===== src/rtl/tlc_pkg.sv =====
// rtl/tlc_pkg.sv - shared phase/direction codes, timing defaults and lamp decode for the traffic-light scheduler
package tlc_pkg;

    typedef enum logic [2:0] {
        ST_NS_G = 3'd0,
        ST_NS_Y = 3'd1,
        ST_AR   = 3'd2,
        ST_EW_G = 3'd3,
        ST_EW_Y = 3'd4,
        ST_PED  = 3'd5
    } phase_t;

    typedef enum logic [1:0] {
        DIR_NS  = 2'd0,
        DIR_EW  = 2'd1,
        DIR_PED = 2'd2
    } dir_t;

    typedef struct packed {
        logic ns_red;
        logic ns_yellow;
        logic ns_green;
        logic ew_red;
        logic ew_yellow;
        logic ew_green;
        logic walk;
    } lamps_t;

    localparam int DEF_GREEN_MIN = 10;
    localparam int DEF_GREEN_MAX = 40;
    localparam int DEF_YELLOW_T  = 4;
    localparam int DEF_ALLRED_T  = 2;
    localparam int DEF_WALK_T    = 15;

    localparam logic [5:0] CNT_SAT = 6'd63;

    // Moore lamp pattern for each phase; unknown codes show all-red.
    function automatic lamps_t decode_lamps(input phase_t ph);
        lamps_t l;
        l = '{ns_red: 1'b1, ns_yellow: 1'b0, ns_green: 1'b0,
              ew_red: 1'b1, ew_yellow: 1'b0, ew_green: 1'b0, walk: 1'b0};
        case (ph)
            ST_NS_G: begin l.ns_red = 1'b0; l.ns_green  = 1'b1; end
            ST_NS_Y: begin l.ns_red = 1'b0; l.ns_yellow = 1'b1; end
            ST_EW_G: begin l.ew_red = 1'b0; l.ew_green  = 1'b1; end
            ST_EW_Y: begin l.ew_red = 1'b0; l.ew_yellow = 1'b1; end
            ST_PED:  l.walk = 1'b1;
            default: ;
        endcase
        return l;
    endfunction

    // Round-robin NS -> EW -> PED starting after the last served direction; NS when idle.
    function automatic dir_t rr_pick(input dir_t last, input logic ns, input logic ew, input logic ped);
        dir_t d;
        d = DIR_NS;
        case (last)
            DIR_NS:  d = ew ? DIR_EW : (ped ? DIR_PED : DIR_NS);
            DIR_EW:  d = ped ? DIR_PED : (ns ? DIR_NS : (ew ? DIR_EW : DIR_NS));
            default: d = ns ? DIR_NS : (ew ? DIR_EW : (ped ? DIR_PED : DIR_NS));
        endcase
        return d;
    endfunction

endpackage


===== src/rtl/tlc_phase_timer.sv =====
// rtl/tlc_phase_timer.sv - tick-enabled phase counter with clear and saturation at 63
module tlc_phase_timer
    import tlc_pkg::*;
(
    input  logic       clk,
    input  logic       rst,
    input  logic       clear,
    input  logic       tick,
    output logic [5:0] count
);

    // Clear wins so the count reads 0 in the first cycle of a new phase.
    always_ff @(posedge clk or posedge rst) begin
        if (rst) begin
            count <= '0;
        end else if (clear) begin
            count <= '0;
        end else if (tick && (count != CNT_SAT)) begin
            count <= count + 6'd1;
        end
    end

endmodule


===== src/rtl/tlc_phase_sched.sv =====
// rtl/tlc_phase_sched.sv - two-way intersection phase scheduler with pedestrian phase
module tlc_phase_sched
    import tlc_pkg::*;
#(
    parameter int GREEN_MIN = DEF_GREEN_MIN,
    parameter int GREEN_MAX = DEF_GREEN_MAX,
    parameter int YELLOW_T  = DEF_YELLOW_T,
    parameter int ALLRED_T  = DEF_ALLRED_T,
    parameter int WALK_T    = DEF_WALK_T
) (
    input  logic       i_clk,
    input  logic       i_rst,
    input  logic       i_tick,
    input  logic       i_NS_vd,
    input  logic       i_EW_vd,
    input  logic       i_ped_req,
    output logic       o_NS_red,
    output logic       o_NS_yellow,
    output logic       o_NS_green,
    output logic       o_EW_red,
    output logic       o_EW_yellow,
    output logic       o_EW_green,
    output logic       o_walk,
    output logic [2:0] o_phase,
    output logic [5:0] o_count
);

    localparam logic [5:0] GMIN_LAST = 6'(GREEN_MIN - 1);
    localparam logic [5:0] GMAX_LAST = 6'(GREEN_MAX - 1);
    localparam logic [5:0] YEL_LAST  = 6'(YELLOW_T - 1);
    localparam logic [5:0] AR_LAST   = 6'(ALLRED_T - 1);
    localparam logic [5:0] WALK_LAST = 6'(WALK_T - 1);

    phase_t     state;
    phase_t     nxt;
    logic       go;
    dir_t       last_served;
    dir_t       pick;
    logic       ns_pend;
    logic       ew_pend;
    logic       ped_pend;
    lamps_t     lamps;
    logic [5:0] count;

    tlc_phase_timer u_timer (
        .clk   (i_clk),
        .rst   (i_rst),
        .clear (go),
        .tick  (i_tick),
        .count (count)
    );

    // Next-phase selection; every exit is gated by the tick so idle cycles never move the FSM.
    always_comb begin
        go   = 1'b0;
        nxt  = state;
        pick = rr_pick(last_served, ns_pend, ew_pend, ped_pend);
        case (state)
            ST_NS_G: if (i_tick && (count >= GMIN_LAST) && (ew_pend || ped_pend) &&
                         (!i_NS_vd || (count >= GMAX_LAST))) begin
                go  = 1'b1;
                nxt = ST_NS_Y;
            end
            ST_EW_G: if (i_tick && (count >= GMIN_LAST) && (ns_pend || ped_pend) &&
                         (!i_EW_vd || (count >= GMAX_LAST))) begin
                go  = 1'b1;
                nxt = ST_EW_Y;
            end
            ST_NS_Y, ST_EW_Y: if (i_tick && (count == YEL_LAST)) begin
                go  = 1'b1;
                nxt = ST_AR;
            end
            ST_PED: if (i_tick && (count == WALK_LAST)) begin
                go  = 1'b1;
                nxt = ST_AR;
            end
            ST_AR: if (i_tick && (count == AR_LAST)) begin
                go  = 1'b1;
                nxt = (pick == DIR_EW) ? ST_EW_G : ((pick == DIR_PED) ? ST_PED : ST_NS_G);
            end
            default: begin
                go  = 1'b1;
                nxt = ST_AR;
            end
        endcase
    end

    // Phase register, registered lamp decode, request latches and round-robin pointer.
    always_ff @(posedge i_clk or posedge i_rst) begin
        if (i_rst) begin
            state       <= ST_AR;
            lamps       <= decode_lamps(ST_AR);
            last_served <= DIR_PED;
            ns_pend     <= 1'b0;
            ew_pend     <= 1'b0;
            ped_pend    <= 1'b0;
        end else begin
            if (go) begin
                state <= nxt;
                lamps <= decode_lamps(nxt);
                if (nxt == ST_NS_G) last_served <= DIR_NS;
                if (nxt == ST_EW_G) last_served <= DIR_EW;
                if (nxt == ST_PED)  last_served <= DIR_PED;
            end
            ns_pend  <= (go && (nxt == ST_NS_G)) ? 1'b0 : (ns_pend  | (i_NS_vd   && (state != ST_NS_G)));
            ew_pend  <= (go && (nxt == ST_EW_G)) ? 1'b0 : (ew_pend  | (i_EW_vd   && (state != ST_EW_G)));
            ped_pend <= (go && (nxt == ST_PED))  ? 1'b0 : (ped_pend | (i_ped_req && (state != ST_PED)));
        end
    end

    assign o_NS_red    = lamps.ns_red;
    assign o_NS_yellow = lamps.ns_yellow;
    assign o_NS_green  = lamps.ns_green;
    assign o_EW_red    = lamps.ew_red;
    assign o_EW_yellow = lamps.ew_yellow;
    assign o_EW_green  = lamps.ew_green;
    assign o_walk      = lamps.walk;
    assign o_phase     = state;
    assign o_count     = count;

endmodule


===== config.mk =====
export PLATFORM = asap7
export DESIGN_NAME = tlc_phase_sched
export DESIGN_NICKNAME = d
export VERILOG_FILES = /design/src/rtl/tlc_pkg.sv /design/src/rtl/tlc_phase_timer.sv /design/src/rtl/tlc_phase_sched.sv
export SDC_FILE = /design/constraint.sdc
export NUM_CORES = 1
export LEC_CHECK = 0
export ABC_AREA = 1
export BUFFER_PORTS_ARGS = -buffer_cell BUFx4_ASAP7_75t_R
export CORE_ASPECT_RATIO = 0.8
export CORE_MARGIN = 1
export CORE_UTILIZATION = 40
export CORNER = TC
export DETAILED_ROUTE_END_ITERATION = 16
export GPL_TIMING_DRIVEN = 0
export PLACE_DENSITY = 0.71
export RECOVER_POWER = 50
export SKIP_CTS_REPAIR_TIMING = 1
export SLEW_MARGIN = 20
export SYNTH_ARGS = -nofsm -noshare
export SYNTH_HDL_FRONTEND = slang
export SYNTH_SLANG_ARGS = --single-unit

===== constraint.sdc =====
# times in ps, capacitances in fF
create_clock -name i_clk -period 379 [get_ports i_clk]
set_input_delay 18.95 -clock i_clk [delete_from_list [all_inputs] [get_ports i_clk]]
set_output_delay 18.95 -clock i_clk [all_outputs]
set_load 5 [all_outputs]

==> impl_metrics.yaml <==
finish:
  final_common_cell: "INVx1"
  largest_reg_flops: 6
  area_delta_synth_final_pct: 20.1
  nets: 230
  design_area_sq_um: 27.7
  top_register: "u_timer.count"
  final_util_pct: 50.7
  final_cell_mix: "INVx1 (26), NAND2x1 (22)"
  layout-drive-gt1-share_pct: 28.7
  n_antenna_cell: 0
floorplanning:
  initial_core_util_pct: 42.2
  core_area_sq_um: 54.6
  die-height_microns: 8.79
  die-width_microns: 10.5
  die_area_sq_um: 92.1
  rows: 24
  io_pins: 22
routing:
  vias_per_cell: 5.43
  drc: 0
  route.vias.total: 1471
  drtIter0Drc: 16
  post_drt_wl_per_cell_microns: 1.47
  totalWireLength_microns: 398
  drt-m2-wl_microns: 186
  wl_m3_microns: 176
  drt-pass1-iter-count: 4
  drtAntennaViolNets: 0
  dr_wl_m4_microns: 24
synthesis:
  avgSynthCellArea_sq_um: 0.129
  synth_fa_ha_area_share_pct: 0
  synth_compound_area_share_pct: 17.1
  synth-seq-cells: 21
  synthXorXnorAreaFrac_pct: 0.696
  yosysWarnings: 1
  yosysUniqueCellTypes: 26
  syn_inst: 178
  ys_seq_area_share_pct: 34.6
  synth_area_sq_um: 23.0
  synthSimpleGateAreaFrac_pct: 34.2
  synth_comb_area_leader: "simple AND/OR/NAND/NOR gates"
timing:
  setup_viol: 0
  post-route-period-util_pct: 79.8
  max_slew.worst_pin.slew_ps: 195
  fin_crit_ps: 302
  slew_violations: 0
  hold_viol: 0
  fin_skew_ps: 4.07
  slew_headroom_pct: 39.1
  fmax_ghz: 3.31
  rsz0062_at_grt: "false"
  fin_tns_setup_ps: 0
setup_path:
  cp-end-kind: "flip-flop"
  critical_path.max_fanout: 10
  cp.arrival_ps: 334
  startpoint_type: "flip-flop"
  critPathRequiredTime_ps: 410
  crit_type: "flip-flop to flip-flop"
clocking:
  cts-root-buf: "BUFx2"
  path_clk_slew_ps: 36
  htree_levels: 1
  cts_tree: "built"
  insertion_delay_ps: 48
  cts_buffer_depth: 2
  numCtsBuffers: 3
  clkSinkCount: 21
placement:
  placed_area_sq_um: 27.5
  dpl.hpwl_microns: 329
  port_buffers: 21
  place_congestion: 0.527
pwr:
  p_total_mw: 0.518
  ir_drop_uv: 3500
  p_leak_nw: 21.2
  power.density_cell_area_nw_per_um2: 18700
min_path:
  min_path_type: "input pin to flip-flop"
grt:
  grt_use_total_pct: 5.70
  grt_max_degree: 22
  grt_pass1_wl_microns: 658
  first_global_vias: 1359
  overflow: 0
job:
  maxCapViolCount: 0
status:
  status: "finished clean"
stage by stage:
step	setup slack [ps]	hold slack, ps	instances
2_1_floorplan	87.3	38.5	198
3_3_place_gp	81.0	56.4	267
3_5_place_dp	80.6	56.9	267
4_1_cts	76.9	7.01	271
5_1_grt	63.6	6.01	271
6_report	76.7	8.30	271
critical path, stage by stage (launching register included):
cell and delay [ps]:
DFFASRHQNx1 88, NAND2x1 40, NOR3x2 24, NAND3x2 27, NAND3x1 23, NOR3x1 27
BUFx6f 29, AND3x1 27
power breakdown:
group	switching [mW]	internal, mW
logic	0.221	0.143
clock network	0.0201	0.0108
registers	0.0208	0.102
cell usage after synthesis (all sizes together):
master,number,share of area [%]
AND2,8,3.3
AND3,9,3.9
AO21,9,3.4
AOI21,10,5.1
AOI211,3,2.3
BUF,8,4.8
DFFASRHQN,21,35
INV,38,8.4
NAND2,24,9.6
NAND3,7,5.4
NOR2,22,8.6
NOR3,4,3.4
OA21,4,1.8
OAI21,9,4.6
TIEHI,1,0.19
XOR2,1,0.70
final timing paths:
path,startpoint,to,slack (ps),cells past startpoint
setup reg to reg,u_timer.count[2],u_timer.count[0],77,7
hold / removal,i_NS_vd,ns_pend,8,4
hold reg to reg,last_served[0],last_served[0],55,1
min in group asynchronous,i_rst,o_EW_yellow,19,2
max in group asynchronous,i_rst,o_phase[1],277,2
setup / recovery,u_timer.count[2],u_timer.count[0],77,7
area by class of cell:
cell class,count,area (sq um)
Sequential cell,21,7.96
Clock buffer,4,0.292
Timing Repair Buffer,21,2.14
Multi-Input combinational cell,110,12.0
Tie cell,21,0.919
Tap cell,48,1.40
Inverter,38,1.94
Buffer,8,1.04
Fill cell,311,26.9
per-layer routing:
metal  up-vias  global-route usage [%]  share of wire, %
M1         611                       -                 -
M2         801                    14.4                47
M3          46                    9.84                44
M4          13                    2.16               6.0
M5           0                    1.57               2.5
M6           0                       0                 0
M7           -                       0                 0
cells by family (layout without fill, tap and decap cells):
group,count (synthesis),count (layout)
and+or+nand+nor,74,74
buffers and inverters,46,71
AOI/OAI and AO/OA,35,35
DFF,21,21
other,1,21
xor gates and xnor gates,1,1
No activity file was read; power rests on OpenSTA's default activity.
